==> src/rtl/alarm_ringer.sv <==
// alarm_ringer: alarm clock ringer controller (IDLE / RINGING / SNOOZE).
//
// Parameters:
//   RING_SECONDS   - ring duration in tick_1hz pulses before timeout
//   SNOOZE_SECONDS - snooze interval in tick_1hz pulses
//   MAX_SNOOZES    - snoozes allowed per alarm event (1..3)
//   TONE_DIV       - clk cycles per buzzer half-period
//
// Ports:
//   clk           - system clock, rising edge
//   rst           - asynchronous active-low reset
//   tick_1hz      - one-clk pulse per second
//   alarm_trigger - level, high while current time equals alarm time
//   alarm_enable  - level, alarm armed when high (dropping it aborts any event)
//   stop_btn      - one-clk pulse
//   snooze_btn    - one-clk pulse
//   buzzer        - tone square wave, active only while ringing
//   ringing       - high in RINGING
//   snoozing      - high in SNOOZE
//   snooze_count  - snoozes used in the current (or last) event
//
// Optional feature: define ALARM_AUTO_SNOOZE_EN to turn a ring timeout into an
// automatic snooze while snoozes remain.

module alarm_ringer #(
  parameter int unsigned RING_SECONDS   = 60,
  parameter int unsigned SNOOZE_SECONDS = 300,
  parameter int unsigned MAX_SNOOZES    = 3,
  parameter int unsigned TONE_DIV       = 25000
) (
  input  logic       clk,
  input  logic       rst,
  input  logic       tick_1hz,
  input  logic       alarm_trigger,
  input  logic       alarm_enable,
  input  logic       stop_btn,
  input  logic       snooze_btn,
  output logic       buzzer,
  output logic       ringing,
  output logic       snoozing,
  output logic [1:0] snooze_count
);

  // One shared seconds counter, sized for the longer of the two intervals.
  localparam int unsigned SecMax = (RING_SECONDS > SNOOZE_SECONDS) ? RING_SECONDS
                                                                   : SNOOZE_SECONDS;
  localparam int unsigned SecW   = $clog2(SecMax + 1);
  localparam int unsigned ToneW  = $clog2(TONE_DIV + 1);

  typedef enum logic [1:0] {StIdle, StRinging, StSnooze} state_e;

  state_e            state_q, state_d;
  logic [SecW-1:0]   sec_q, sec_d, sec_inc;
  logic [ToneW-1:0]  tone_q, tone_d;
  logic [1:0]        cnt_q, cnt_d;
  logic              buzzer_q, buzzer_d;
  logic              ringing_q, snoozing_q;
  logic              trig_q;
  logic              rise, ring_done, snooze_done, can_snooze;

  assign rise        = alarm_trigger & ~trig_q;
  assign sec_inc     = sec_q + SecW'(1);
  assign ring_done   = tick_1hz && (sec_inc == SecW'(RING_SECONDS));
  assign snooze_done = tick_1hz && (sec_inc == SecW'(SNOOZE_SECONDS));
  assign can_snooze  = cnt_q < 2'(MAX_SNOOZES);

  always_comb begin
    state_d  = state_q;
    sec_d    = sec_q;
    cnt_d    = cnt_q;
    tone_d   = '0;
    buzzer_d = 1'b0;

    if (!alarm_enable) begin
      state_d = StIdle;
      sec_d   = '0;
    end else begin
      unique case (state_q)
        StIdle: begin
          if (rise) begin
            state_d = StRinging;
            sec_d   = '0;
            cnt_d   = '0;
          end
        end
        StRinging: begin
          // Tone generator runs only while staying in RINGING.
          if (tone_q == ToneW'(TONE_DIV - 1)) begin
            tone_d   = '0;
            buzzer_d = ~buzzer_q;
          end else begin
            tone_d   = tone_q + ToneW'(1);
            buzzer_d = buzzer_q;
          end
          if (tick_1hz) sec_d = sec_inc;

          if (stop_btn || (snooze_btn && !can_snooze)) begin
            state_d = StIdle;
          end else if (snooze_btn) begin
            state_d = StSnooze;
            cnt_d   = cnt_q + 2'd1;
          end else if (ring_done) begin
`ifdef ALARM_AUTO_SNOOZE_EN
            if (can_snooze) begin
              state_d = StSnooze;
              cnt_d   = cnt_q + 2'd1;
            end else begin
              state_d = StIdle;
            end
`else
            state_d = StIdle;
`endif
          end

          if (state_d != StRinging) begin
            sec_d    = '0;
            tone_d   = '0;
            buzzer_d = 1'b0;
          end
        end
        StSnooze: begin
          if (tick_1hz) sec_d = sec_inc;
          if (stop_btn) begin
            state_d = StIdle;
            sec_d   = '0;
          end else if (snooze_done) begin
            state_d = StRinging;
            sec_d   = '0;
          end
        end
        default: begin
          state_d = StIdle;
          sec_d   = '0;
        end
      endcase
    end
  end

  always_ff @(posedge clk or negedge rst) begin
    if (!rst) begin
      state_q    <= StIdle;
      sec_q      <= '0;
      tone_q     <= '0;
      cnt_q      <= '0;
      buzzer_q   <= 1'b0;
      ringing_q  <= 1'b0;
      snoozing_q <= 1'b0;
      // Reset high so a trigger already high at release cannot start a ring.
      trig_q     <= 1'b1;
    end else begin
      state_q    <= state_d;
      sec_q      <= sec_d;
      tone_q     <= tone_d;
      cnt_q      <= cnt_d;
      buzzer_q   <= buzzer_d;
      ringing_q  <= (state_d == StRinging);
      snoozing_q <= (state_d == StSnooze);
      trig_q     <= alarm_trigger;
    end
  end

  assign buzzer       = buzzer_q;
  assign ringing      = ringing_q;
  assign snoozing     = snoozing_q;
  assign snooze_count = cnt_q;

endmodule

==> config.mk <==
export PLATFORM = asap7
export DESIGN_NAME = alarm_ringer
export DESIGN_NICKNAME = d
export VERILOG_FILES = /design/src/rtl/alarm_ringer.sv
export SDC_FILE = /design/constraint.sdc
export NUM_CORES = 1
export LEC_CHECK = 0
export BUFFER_PORTS_ARGS = -buffer_cell BUFx2_ASAP7_75t_R
export CAP_MARGIN = 15
export CORE_ASPECT_RATIO = 0.75
export CORE_MARGIN = 0.75
export CORE_UTILIZATION = 35
export CORNER = BC
export CTS_CLUSTER_DIAMETER = 30
export DETAILED_ROUTE_END_ITERATION = 10
export PLACE_DENSITY = 0.53
export SLEW_MARGIN = 20
export SYNTH_ARGS = -nofsm -noshare
export SYNTH_HDL_FRONTEND = slang
export SYNTH_SLANG_ARGS = --single-unit
==> constraint.sdc <==
# times in ps, capacitances in fF
create_clock -name clk -period 287 [get_ports clk]
set_input_delay 57.4 -clock clk [delete_from_list [all_inputs] [get_ports clk]]
set_output_delay 57.4 -clock clk [all_outputs]
set_load 0.5 [all_outputs]
# After elaboration in Yosys (flattened, before gate mapping)
# Cells that the tools add are included.
[op_classes]
add_sub_neg = 3
multipliers = 0
div_mod_pow = 0
magnitude_cmp = 1
eq_ne = 13
n_shift = 0
muxes = 29
bitwise = 3
n_reduce_logical = 8
[op_table]
columns = ["op", "n"]
rows = [
  ["15-bit 2-to-1 mux", 4],
  ["9-bit 2-to-1 mux", 6],
  ["9-bit one-hot mux with 3 select lines", 1],
  ["2-bit 2-to-1 mux", 12],
  ["15-bit by 1-bit adder with 15-bit output (second input constant)", 1],
  ["15-bit equality test (second input constant)", 1],
  ["9-bit by 1-bit adder with 9-bit output (second input constant)", 1],
  ["9-bit by 6-bit equality test with 1-bit output (second input constant)", 1],
  ["9-bit equality test (second input constant)", 1],
  ["2-bit != test (second input constant)", 3],
  ["2-bit one-hot mux with 3 select lines", 1],
  ["5-bit AND reduction", 1],
  ["2-bit by 1-bit equality test with 1-bit output (second input constant)", 2],
  ["2-bit equality test (second input constant)", 2],
  ["1-bit 2-to-1 mux", 4],
  ["4-bit != test (second input constant)", 1],
  ["2-bit one-hot mux with 2 select lines", 1],
  ["1-bit logical AND", 3],
  ["3-bit != test (second input constant)", 1],
  ["2-bit by 1-bit adder with 2-bit output (second input constant)", 1],
  ["2-bit logical NOT", 1],
  ["2-bit less-than comparator (second input constant)", 1],
  ["2-bit by 1-bit != test with 1-bit output (second input constant)", 1],
  ["1-bit inverter", 2],
  ["other kinds (4)", 4],
]
[word_totals]
register_bits = 32
latchBits = 0
ram_bits = 0
mem_bits_ro = 0
output_inout_bits = 5
memories = 0

# Logic depth before layout (Yosys ltp)
# Gate-level depths: netlist (run 1).
[depth]
depth_word = 12
depth_mapped = 6

# Least setup slack after synthesis (run 1)
# Ideal clock, no wire load.
[synth_path]
path_type = "register to register"
from = "register tone_q[1]"
to = "register tone_q[14]"
setup_time_ps = 14.5
arrival_ps = 198.1
slack_ps = 74.4
stages_incl_launch_ff = 6
n_path_buf = 0
synth_period_minus_slack_ps = 212.6
path_cell_list = "DFFASRHQNx1 -> OR5x2 -> OR4x2 -> OR3x1 -> XOR2x2 -> AND2x4"
[synth_between]
elab_chain_cells = 5
elab_cells_between_ends = 6
[synth_rtl]
columns = ["item", "line_no", "source"]
rows = [
  ["start: declaration", "54", "logic [ToneW-1:0] tone_q, tone_d;"],
  ["start signal: assignment", "153", "tone_q <= tone_d;"],
  ["15-bit by 1-bit adder with 15-bit output / 15-bit equality test (equally long branches)", "92, 88", ""],
  ["15-bit 2-to-1 mux (*)", "88", "if (tone_q == ToneW'(TONE_DIV - 1)) begin"],
  ["15-bit 2-to-1 mux (*)", "115", "if (state_d != StRinging) begin"],
  ["15-bit 2-to-1 mux (*)", "78", "unique case (state_q)"],
  ["15-bit 2-to-1 mux (*)", "74", "if (!alarm_enable) begin"],
  ["named net tone_d[14]", "54", ""],
]
# Mark *: on every way through the listed nets, which the timed path passes. The rest lies on a longest branch.
# A chain may end at the register's enable or synchronous reset.

# Worst setup path after layout (run 1)
# Ends and elaborated chain as after synthesis.

==> results_dict.tcl, run 1 <==
set metrics [dict create \
    path_clk_slew_ps 21 \
    root_buffer "BUFx2" \
    setup_tns_ps 0 \
    core_area_um2 71.6 \
    synth_common_cells "DFFASRHQNx1, INVx1, NAND2x1" \
    diodes 0 \
    gr-total-overflow 0 \
    crit_chain "OR5x2 > OR4x2 > OR3x1 > XOR2x2 > AND2x4" \
    required_ps 313 \
    yosys.area.top_type "DFFASRHQNx1" \
    start_util_pct 35.4 \
    syn_area_um2 25.4 \
    clkSinkCount 30 \
    max-clock-path-buffers 2 \
    fin_worst_skew_ps 3.73 \
    leakage_nw 13.1 \
    drc 0 \
    worst_pin_slew_ps 103 \
    vias 1770 \
    ir_worst_vdd_uv 2710 \
    ys_warn_count 1 \
    detailed_place_hpwl_um 317 \
    yosys-top-cells-area "DFFASRHQNx1, OAI21x1, NAND2x1" \
    cts-hold-fix-buffers 0 \
    dr.pass1.iters 3 \
    seqPwrFrac_pct 39.3 \
    clockPowerShare_pct 50.2 \
    synth_cells 175 \
    place.port_buffers 11 \
    die_w_um 11.3 \
    place.gp.congestion 0.530 \
    p_int_mw 0.166 \
    p_sw_share_pct 31.6 \
    dieArea_um2 101 \
    rsz0062_at_grt "false" \
    async_flop_share_pct 100 \
    grt_start_max_net_pins 31 \
    rows 27 \
    cp_slowest_cell "DFFASRHQNx1" \
    drt-total-wl_um 442 \
    outcome "completed" \
    fin_crit_ps 220 \
    worst_setup_path_start_kind "flop" \
    synth_seq_cells 30 \
    finalPower_mw 0.242 \
    synth_ff_type "DFFASRHQNx1" \
    antenna_left 0 \
    post_drt_wl_per_cell_um 1.63 \
    synth.top_cell.area_share_pct 44.8 \
    fin_nets 224 \
    path_buf_inv 0 \
    wl_m3_um 183 \
    cts-htree-levels 2 \
    power_density_mw_per_mm2 8220 \
    grt_pass1_wl_um 732 \
    synth.avg_cell_area_um2 0.145 \
    cp.arrival_ps 246 \
    m2Wirelength_um 227 \
    cap_violations 0 \
    switchingPower_mw 0.0767 \
    finalHoldViolCount 0 \
    seq_area_frac_synth_pct 44.8 \
    grt_usage_pct 5.83 \
    path_class "reg2reg" \
    dr_wl_m4_um 26 \
    cts_tree "built" \
    critPathMaxFanout 6 \
    syn2layout_area_growth_pct 16.2 \
    cts_buffers 5 \
    p_comb_share_pct 10.5 \
    drt_iter0_drc 28 \
    post-route-period-util_pct 76.8 \
    hold_path.class "in2reg" \
    drive_gt1_share_pct 23.9 \
    maxSlewViolCount 0 \
    fmax_ghz 4.54 \
    setup_viol 0 \
    die_h_um 8.88 \
    worstSkewPairLatency_ps 37 \
    yosysMostFrequentCell "DFFASRHQNx1" \
    grt_pass1_vias 1552 \
    vias_per_cell 6.51 \
    slowest_delay_ps 53 \
    post_cts_resize_count 0 \
    critPathCaptureType "flop" \
    cts_setup_buffers 0 \
    max-slew-margin-rel_pct 67.9 \
    crit_family "simple AND/OR/NAND/NOR gates" \
    io_pins 12 \
    yosysUniqueCellTypes 32 \
]
==> layer usage <==
metal	part of all wire [%]	up-vias	global-route usage, %
M1	-	676	-
M2	51	1029	15.8
M7	0	-	0
M6	0	0	0
M5	1.1	0	1.54
M3	41	58	9.21
M4	5.9	7	2.38
==> power by group through the flow <==
stage	clock network, mW	registers [mW]	logic, mW
finish	0.122	0.0952	0.0254
global route	0.129	0.0954	0.0274
CTS	0.124	0.0953	0.0256
detailed placement	0	0.0982	0.0256
global placement	0	0.0983	0.0255
floorplan	0	0.0976	0.0170
==> cells by family after synthesis <==
logic type / after synthesis / share of synthesized area (%)
compound gates: 30 / 14.1
xor+xnor: 6 / 3.85
buf+inv: 26 / 5.17
flops: 30 / 44.8
other cells: 1 / 0.172
simple gates: 82 / 32.0
==> final cells by class <==
type / count / area [um^2]
Timing Repair Buffer: 11 / 0.802
Fill cell: 394 / 42.1
Clock buffer: 8 / 0.846
Tie cell: 30 / 1.31
Inverter: 21 / 0.933
Sequential cell: 30 / 11.4
Multi-Input combinational cell: 118 / 12.7
Tap cell: 54 / 1.57
==> metrics by stage <==
stage               instance area (um^2)  utilization (%)  setup WS, ps  hold slack, ps  instances
detailed placement                  28.7             40.0          67.6            43.0        264
floorplan                           26.7                -          74.4            31.6        204
global placement                    28.7             40.0          70.3            42.1        264
CTS                                 29.5             41.2          66.2            18.3        272
global route                        29.5             41.2          61.6            17.1        272
finish                              29.5             41.2          66.6            18.6        272
==> path summary, 6_finish.rpt <==
| path | endpoint | startpoint | cells past startpoint | slack, ps |
|---|---|---|---|---|
| worst max-delay path | tone_q[14] | tone_q[1] | 5 | 67 |
| worst min-delay path | trig_q | alarm_trigger | 1 | 19 |
| worst min register to register | snooze_count[1] | snooze_count[1] | 1 | 43 |
| worst max register to register | tone_q[14] | tone_q[1] | 5 | 67 |
| max in group asynchronous | trig_q | rst | 1 | 212 |
| min in group asynchronous | sec_q[1] | rst | 1 | 33 |
==> worst register-to-register path, stage delays in order, from the launching register on <==
cell	delay, ps
DFFASRHQNx1	53
OR5x2	51
OR4x2	40
OR3x1	26
XOR2x2	26
AND2x4	13
==> flip-flops by register name (all words and copies together), names as in the netlist <==
register      cells
state_q           1
trig_q            1
tone_q           15
buzzer            1
sec_q             9
snoozing          1
snooze_count      2
==> cell usage in the layout, fill, tap and decap left out, types with 2 or more instances in the layout <==
| cell type | synthesis | layout |
|---|---|---|
| AO221x1 | 6 | 6 |
| OR5x2 | 2 | 2 |
| NOR2x1 | 3 | 3 |
| OR4x1 | 8 | 8 |
| OR3x2 | 2 | 2 |
| OR2x2 | 4 | 4 |
| DFFASRHQNx1 | 30 | 30 |
| AOI21x1 | 4 | 4 |
| OR5x1 | 7 | 7 |
| AO21x1 | 3 | 3 |
| INVx1 | 20 | 20 |
| XOR2x2 | 4 | 4 |
| OA211x2 | 2 | 2 |
| AND3x1 | 8 | 8 |
| AND2x2 | 2 | 2 |
| TIEHIx1 | 1 | 30 |
| AND3x2 | 10 | 10 |
| OAI21x1 | 14 | 14 |
| AND2x4 | 2 | 2 |
| NAND2x1 | 17 | 17 |
| OR3x1 | 12 | 12 |
| BUFx2 | 4 | 17 |
No activity file was read; power rests on OpenSTA's default activity.
==> inputs of run 2 (changes only) <==
--- a/config.mk
+++ b/config.mk
@@ -13,7 +13,7 @@
 export CORNER = BC
 export CTS_CLUSTER_DIAMETER = 30
 export DETAILED_ROUTE_END_ITERATION = 10
-export PLACE_DENSITY = 0.53
+export PLACE_DENSITY = 0.55
 export SLEW_MARGIN = 20
 export SYNTH_ARGS = -nofsm -noshare
 export SYNTH_HDL_FRONTEND = slang
==> constraint.sdc (replaced) <==
# times in ps, capacitances in fF
create_clock -name clk -period 185 [get_ports clk]
set_input_delay 37 -clock clk [delete_from_list [all_inputs] [get_ports clk]]
set_output_delay 37 -clock clk [all_outputs]
set_load 0.5 [all_outputs]
==> run 2 against run 1 <==
- the flow now finishes with violations (negative setup slack)
- clock-buffer cell count shrank 1
- worst hold slack got worse by 13 ps
- sequential share of layout area fell by 4.9 points
- power grew 65%
- critical endpoint unchanged
- highest routed layer unchanged
==> results_dict.tcl, run 2 (synthesized netlist as in run 1, its figures left out) <==
set metrics [dict create \
    gr-total-overflow 0 \
    grt_pass1_wl_um 791 \
    grt_usage_pct 6.27 \
    fin_worst_skew_ps 4.26 \
    setup_viol 19 \
    dieArea_um2 101 \
    crit_family "simple AND/OR/NAND/NOR gates" \
    rsz0062_at_grt "true" \
    drt-total-wl_um 483 \
    clkSinkCount 30 \
    core_area_um2 71.6 \
    p_int_mw 0.273 \
    largest_reg_flops 15 \
    fin_crit_ps 196 \
    ff2ff_setup_slack_ps -11 \
    critPathCaptureType "flop" \
    antenna_left 0 \
    fin_ws_ps -11.0 \
    fin_area_um2 33.8 \
    leakage_nw 19.7 \
    largest_register "tone_q" \
    start_util_pct 35.4 \
    fill_cells 390 \
    place.gp.congestion 0.549 \
    grtUsagem2_pct 16.5 \
    dr.pass1.iters 2 \
    rows 27 \
    worst_setup_path_start_kind "flop" \
    seq_area_um2 11.4 \
    max-clock-path-buffers 2 \
    cp_slowest_cell "DFFASRHQNx1" \
    required_ps 212 \
    switchingPower_mw 0.127 \
    io_pins 12 \
    die_h_um 8.88 \
    cts-htree-levels 2 \
    vias 1946 \
    diodes 0 \
    dpl_cell_area_um2 32.2 \
    die_w_um 11.3 \
    place.port_buffers 11 \
    p_comb_share_pct 13.0 \
    fmax_ghz 5.10 \
    clockPowerShare_pct 50.8 \
    p_sw_share_pct 31.7 \
    path_buf_inv 0 \
    grt_util_m3_pct 10.4 \
    detailed_place_hpwl_um 361 \
    grt_pass1_vias 1737 \
    max-slew-margin-rel_pct 75.5 \
    maxSlewViolCount 0 \
    cap_violations 0 \
    ir_worst_vdd_uv 3620 \
    finalHoldViolCount 0 \
    slowest_delay_ps 45 \
    vias_per_cell 6.10 \
    grt_start_max_net_pins 23 \
    cts_buffers 5 \
    drt_iter0_drc 28 \
    path_clk_slew_ps 23 \
    grt_util_m4_pct 2.54 \
    cp.arrival_ps 223 \
    mostFrequentLayoutCells "BUFx3, DFFASRHQNx1, TIEHIx1" \
    multiInputGateArea_um2 12.8 \
    drc 0 \
    dr_wl_m4_um 37 \
    m2Wirelength_um 227 \
    reg2reg_to "tone_q[14]" \
    setup_tns_ps -96.0 \
    hold_path.class "in2async" \
    post_drt_wl_per_cell_um 1.51 \
    root_buffer "BUFx2" \
    cts_tree "built" \
    r2r_start "tone_q[2]" \
    syn2layout_area_growth_pct 33.0 \
    grt-busiest-layer "M2" \
    wl_m3_um 211 \
    crit_chain "OR5x2 > OR4x2 > OR3x1 > XOR2x2 > AND2x4" \
    path_class "reg2reg" \
    power_density_mw_per_mm2 11900 \
    drive_gt1_share_pct 37.4 \
    critPathMaxFanout 3 \
    crit_path_start "tone_q[2]" \
    violations "negative setup slack" \
    seqPwrFrac_pct 36.3 \
    worstSkewPairLatency_ps 38 \
    post-route-period-util_pct 106 \
    layout_commonest_cell "BUFx3" \
    fin_nets 271 \
    worst_pin_slew_ps 78.4 \
    outcome "finished with violations" \
    ff2ff_path_depth 5 \
]
## run 2: cell count changes in the layout (fill, tap and decap cells not counted)
cell	before	now
BUFx12	1	2
INVx3	0	1
BUFx8	1	0
BUFx3	0	44
AND2x4	2	3
BUFx6f	0	1
## run 2: worst register-to-register path, stage delays in order (launching register included)
cell and delay (ps):
DFFASRHQNx1 45, OR5x2 43, OR4x2 35, OR3x1 24
XOR2x2 26, AND2x4 13
## run 2: power groups by stage
stage	Sequential, mW	Clock, mW	Combinational (mW)
finish	0.145	0.203	0.0519
global route	0.145	0.214	0.0555
CTS	0.145	0.206	0.0524
detailed placement	0.150	0	0.0514
global placement	0.150	0	0.0513
floorplan	0.151	0	0.0264
## run 2: how the worst max path moves through the flow
stage                 end  slack, ps  depth (start not counted)
2_1_floorplan  tone_q[14]        -25                          5
3_3_place_gp   tone_q[14]         -7                          5
3_5_place_dp   tone_q[14]         -9                          5
4_1_cts        tone_q[14]        -12                          5
5_1_grt        tone_q[14]        -16                          5
6_report       tone_q[14]        -11                          5
## run 2: layout make-up
type | instances | area share, %
clock inverters | 1 | 0.216
flip-flops and latches | 30 | 33.7
tie cells | 30 | 3.88
repair buffers | 57 | 14.4
inverters | 21 | 2.76
well taps | 54 | 4.66
multi-input cells | 119 | 37.9
clock buffers | 7 | 2.46
## run 2: stage by stage
| step | worst slack, ps | power (mW) | hold WS, ps | util, % | std cells |
|---|---|---|---|---|---|
| after detailed placement | -9.00 | 0.201 | 40.3 | 45.0 | 304 |
| after global placement | -6.53 | 0.201 | 40.0 | 45.0 | 304 |
| after floorplan | -25.3 | 0.178 | 11.2 | - | 204 |
| final | -11.0 | 0.400 | 5.55 | 47.2 | 319 |
| after CTS | -11.6 | 0.404 | 6.63 | 46.9 | 317 |
| after global routing | -16.4 | 0.415 | 4.53 | 47.2 | 319 |
## run 2: per-layer routing
| metal | vias up | share of wire [%] |
|---|---|---|
| M1 | 769 | - |
| M2 | 1084 | 47 |
| M3 | 82 | 44 |
| M4 | 11 | 7.7 |
| M5 | 0 | 1.4 |
| M6 | 0 | 0 |
| M7 | - | 0 |
## run 2: what timing repair did
| action | 4_1_cts | 5_1_grt |
|---|---|---|
| cloned | 1 | 0 |
| pin swaps | 10 | 6 |
| setup buffers | 3 | 3 |
| gates resized for setup | 1 | 0 |
| setup endpoints to repair | 23 | 26 |
| hold endpoints to repair | 1 | 0 |
| hold buffers | 1 | 0 |
==> inputs of run 3 (changes only) <==
--- a/config.mk
+++ b/config.mk
@@ -5,15 +5,17 @@
 export SDC_FILE = /design/constraint.sdc
 export NUM_CORES = 1
 export LEC_CHECK = 0
+export ABC_CLOCK_PERIOD_IN_PS = 185
 export BUFFER_PORTS_ARGS = -buffer_cell BUFx2_ASAP7_75t_R
 export CAP_MARGIN = 15
-export CORE_ASPECT_RATIO = 0.75
+export CORE_ASPECT_RATIO = 1.5
 export CORE_MARGIN = 0.75
 export CORE_UTILIZATION = 35
 export CORNER = BC
 export CTS_CLUSTER_DIAMETER = 30
 export DETAILED_ROUTE_END_ITERATION = 10
 export PLACE_DENSITY = 0.55
+export SKIP_LAST_GASP = 1
 export SLEW_MARGIN = 20
 export SYNTH_ARGS = -nofsm -noshare
 export SYNTH_HDL_FRONTEND = slang
==> run 3 against run 2 <==
- the run still ends with negative setup slack unresolved
- non-clock buffer count is 2 higher
- cell area rose by 1.3%
- critical path type unchanged
- sequential power about the same
- clock power down 32%
- sequential cell count unchanged
- critical path depth is the same
- via count shrank 1.2%
- clock skew shrank 1.2 ps
- first-iteration DRC count is 29% lower
==> results_dict.tcl, run 3 (synthesized netlist as in run 1, its figures left out) <==
set metrics [dict create \
    place.gp.congestion 0.523 \
    maxSlewViolCount 0 \
    cp_num_cells 5 \
    fin_area_um2 34.2 \
    power_density_mw_per_mm2 9830 \
    critPathMaxFanout 4 \
    gr-total-overflow 0 \
    drt-total-wl_um 485 \
    crit_chain "OR5x2 > OR4x2 > OR3x1 > XOR2x2 > AND2x4" \
    diodes 0 \
    cap_violations 0 \
    fin_crit_ps 199 \
    core_area_um2 70.9 \
    dpl_cell_area_um2 33.3 \
    leakage_nw 19.5 \
    layout_commonest_cell "BUFx3" \
    syn2layout_area_growth_pct 34.7 \
    cp.arrival_ps 223 \
    cts_buffers 5 \
    path_clk_slew_ps 20 \
    drive_gt1_share_pct 37.4 \
    dr.pass1.iters 3 \
    worst_pin_slew_ps 67.8 \
    violations "negative setup slack" \
    grt_usage_pct 6.77 \
    largest_reg_flops 15 \
    vias_per_cell 5.64 \
    start_util_pct 35.8 \
    hold_path.class "in2async" \
    worst_setup_path_start_kind "flop" \
    largest_register "tone_q" \
    finalHoldViolCount 0 \
    post-route-period-util_pct 108 \
    root_buffer "BUFx2" \
    dieArea_um2 101 \
    grt_pass1_vias 1915 \
    die_h_um 11.9 \
    fin_nets 273 \
    rsz0062_at_grt "true" \
    worstSkewPairLatency_ps 36 \
    grt_pass1_wl_um 840 \
    post_drt_wl_per_cell_um 1.42 \
    grt_start_max_net_pins 21 \
    required_ps 209 \
    cts-htree-levels 2 \
    ff2ff_path_depth 5 \
    rows 38 \
    critPathCaptureType "flop" \
    antenna_left 0 \
    max-clock-path-buffers 2 \
    fin_ws_ps -14.2 \
    clkSinkCount 30 \
    detailed_place_hpwl_um 385 \
    path_class "reg2reg" \
    vias 1923 \
    max-slew-margin-rel_pct 78.8 \
    die_w_um 8.46 \
    io_pins 12 \
    ir_worst_vdd_uv 2090 \
    mostFrequentLayoutCells "BUFx3, DFFASRHQNx1, TIEHIx1" \
    outcome "finished with violations" \
    drc 0 \
    cp_slowest_cell "DFFASRHQNx1" \
    place.port_buffers 11 \
    setup_viol 14 \
    fin_worst_skew_ps 3.08 \
    pre_cts_ws_ps -12.3 \
    slowest_delay_ps 47 \
    path_buf_inv 0 \
    drt_iter0_drc 20 \
    cts_tree "built" \
    fmax_ghz 5.02 \
    crit_family "simple AND/OR/NAND/NOR gates" \
]
-- run 3: area by class of cell --
class	count	area, um^2
inverter	21	0.933
fill	403	36.7
multi-input combinational	119	12.8
tie	30	1.31
timing repair buffer	59	5.03
tap	76	2.22
clock buffer	6	0.539
sequential	30	11.4
-- run 3: final timing paths --
| check | start | endpoint | slack (ps) |
|---|---|---|---|
| worst min-delay path | rst | tone_q[14] | 8 |
| min in group clk | alarm_trigger | trig_q | 10 |
| worst max register to register | tone_q[2] | tone_q[14] | -14 |
| worst max-delay path | tone_q[2] | tone_q[14] | -14 |
| worst min register to register | snooze_count[1] | snooze_count[1] | 43 |
| max in group asynchronous | rst | sec_q[4] | 127 |
-- run 3: worst register-to-register path, stage delays in order (launching register included) --
cell and delay (ps):
DFFASRHQNx1 47, OR5x2 45, OR4x2 34, OR3x1 24, XOR2x2 26, AND2x4 13
-- run 3: layer usage --
| metal | up-vias | global-route usage, % | routed length, um |
|---|---|---|---|
| M1 | 771 | - | - |
| M6 | 0 | 0 | 0 |
| M3 | 57 | 15.9 | 286 |
| M4 | 13 | 1.82 | 19 |
| M2 | 1082 | 12.8 | 169 |
| M5 | 0 | 2.08 | 11 |
| M7 | - | 0 | 0 |
-- run 3: metrics by stage --
| stage | power (mW) | utilization [%] | instances | TNS [ps] | hold slack [ps] |
|---|---|---|---|---|---|
| floorplan | 0.178 | - | 204 | -121 | 11.2 |
| global placement | 0.202 | 47.0 | 332 | -45.5 | 42.1 |
| detailed placement | 0.202 | 47.0 | 332 | -60.3 | 42.4 |
| CTS | 0.339 | 48.3 | 342 | -120 | 8.14 |
| global route | 0.353 | 48.3 | 341 | -156 | 6.00 |
| finish | 0.336 | 48.3 | 341 | -62.7 | 7.65 |
-- run 3: power by group --
group          switching, mW  internal [mW]  leakage, nW
Sequential           0.00319          0.142         3.02
Combinational         0.0324         0.0202         16.1
Clock                 0.0777         0.0606        0.370
-- run 3: what timing repair did --
item | CTS | global route
gates cloned | 1 | 0
hold buffers | 0 | 0
setup endpoints to repair | 18 | 27
hold endpoints to repair | 0 | 0
pin swaps | 16 | 15
resized for setup | 1 | 1
setup buffers | 3 | 0
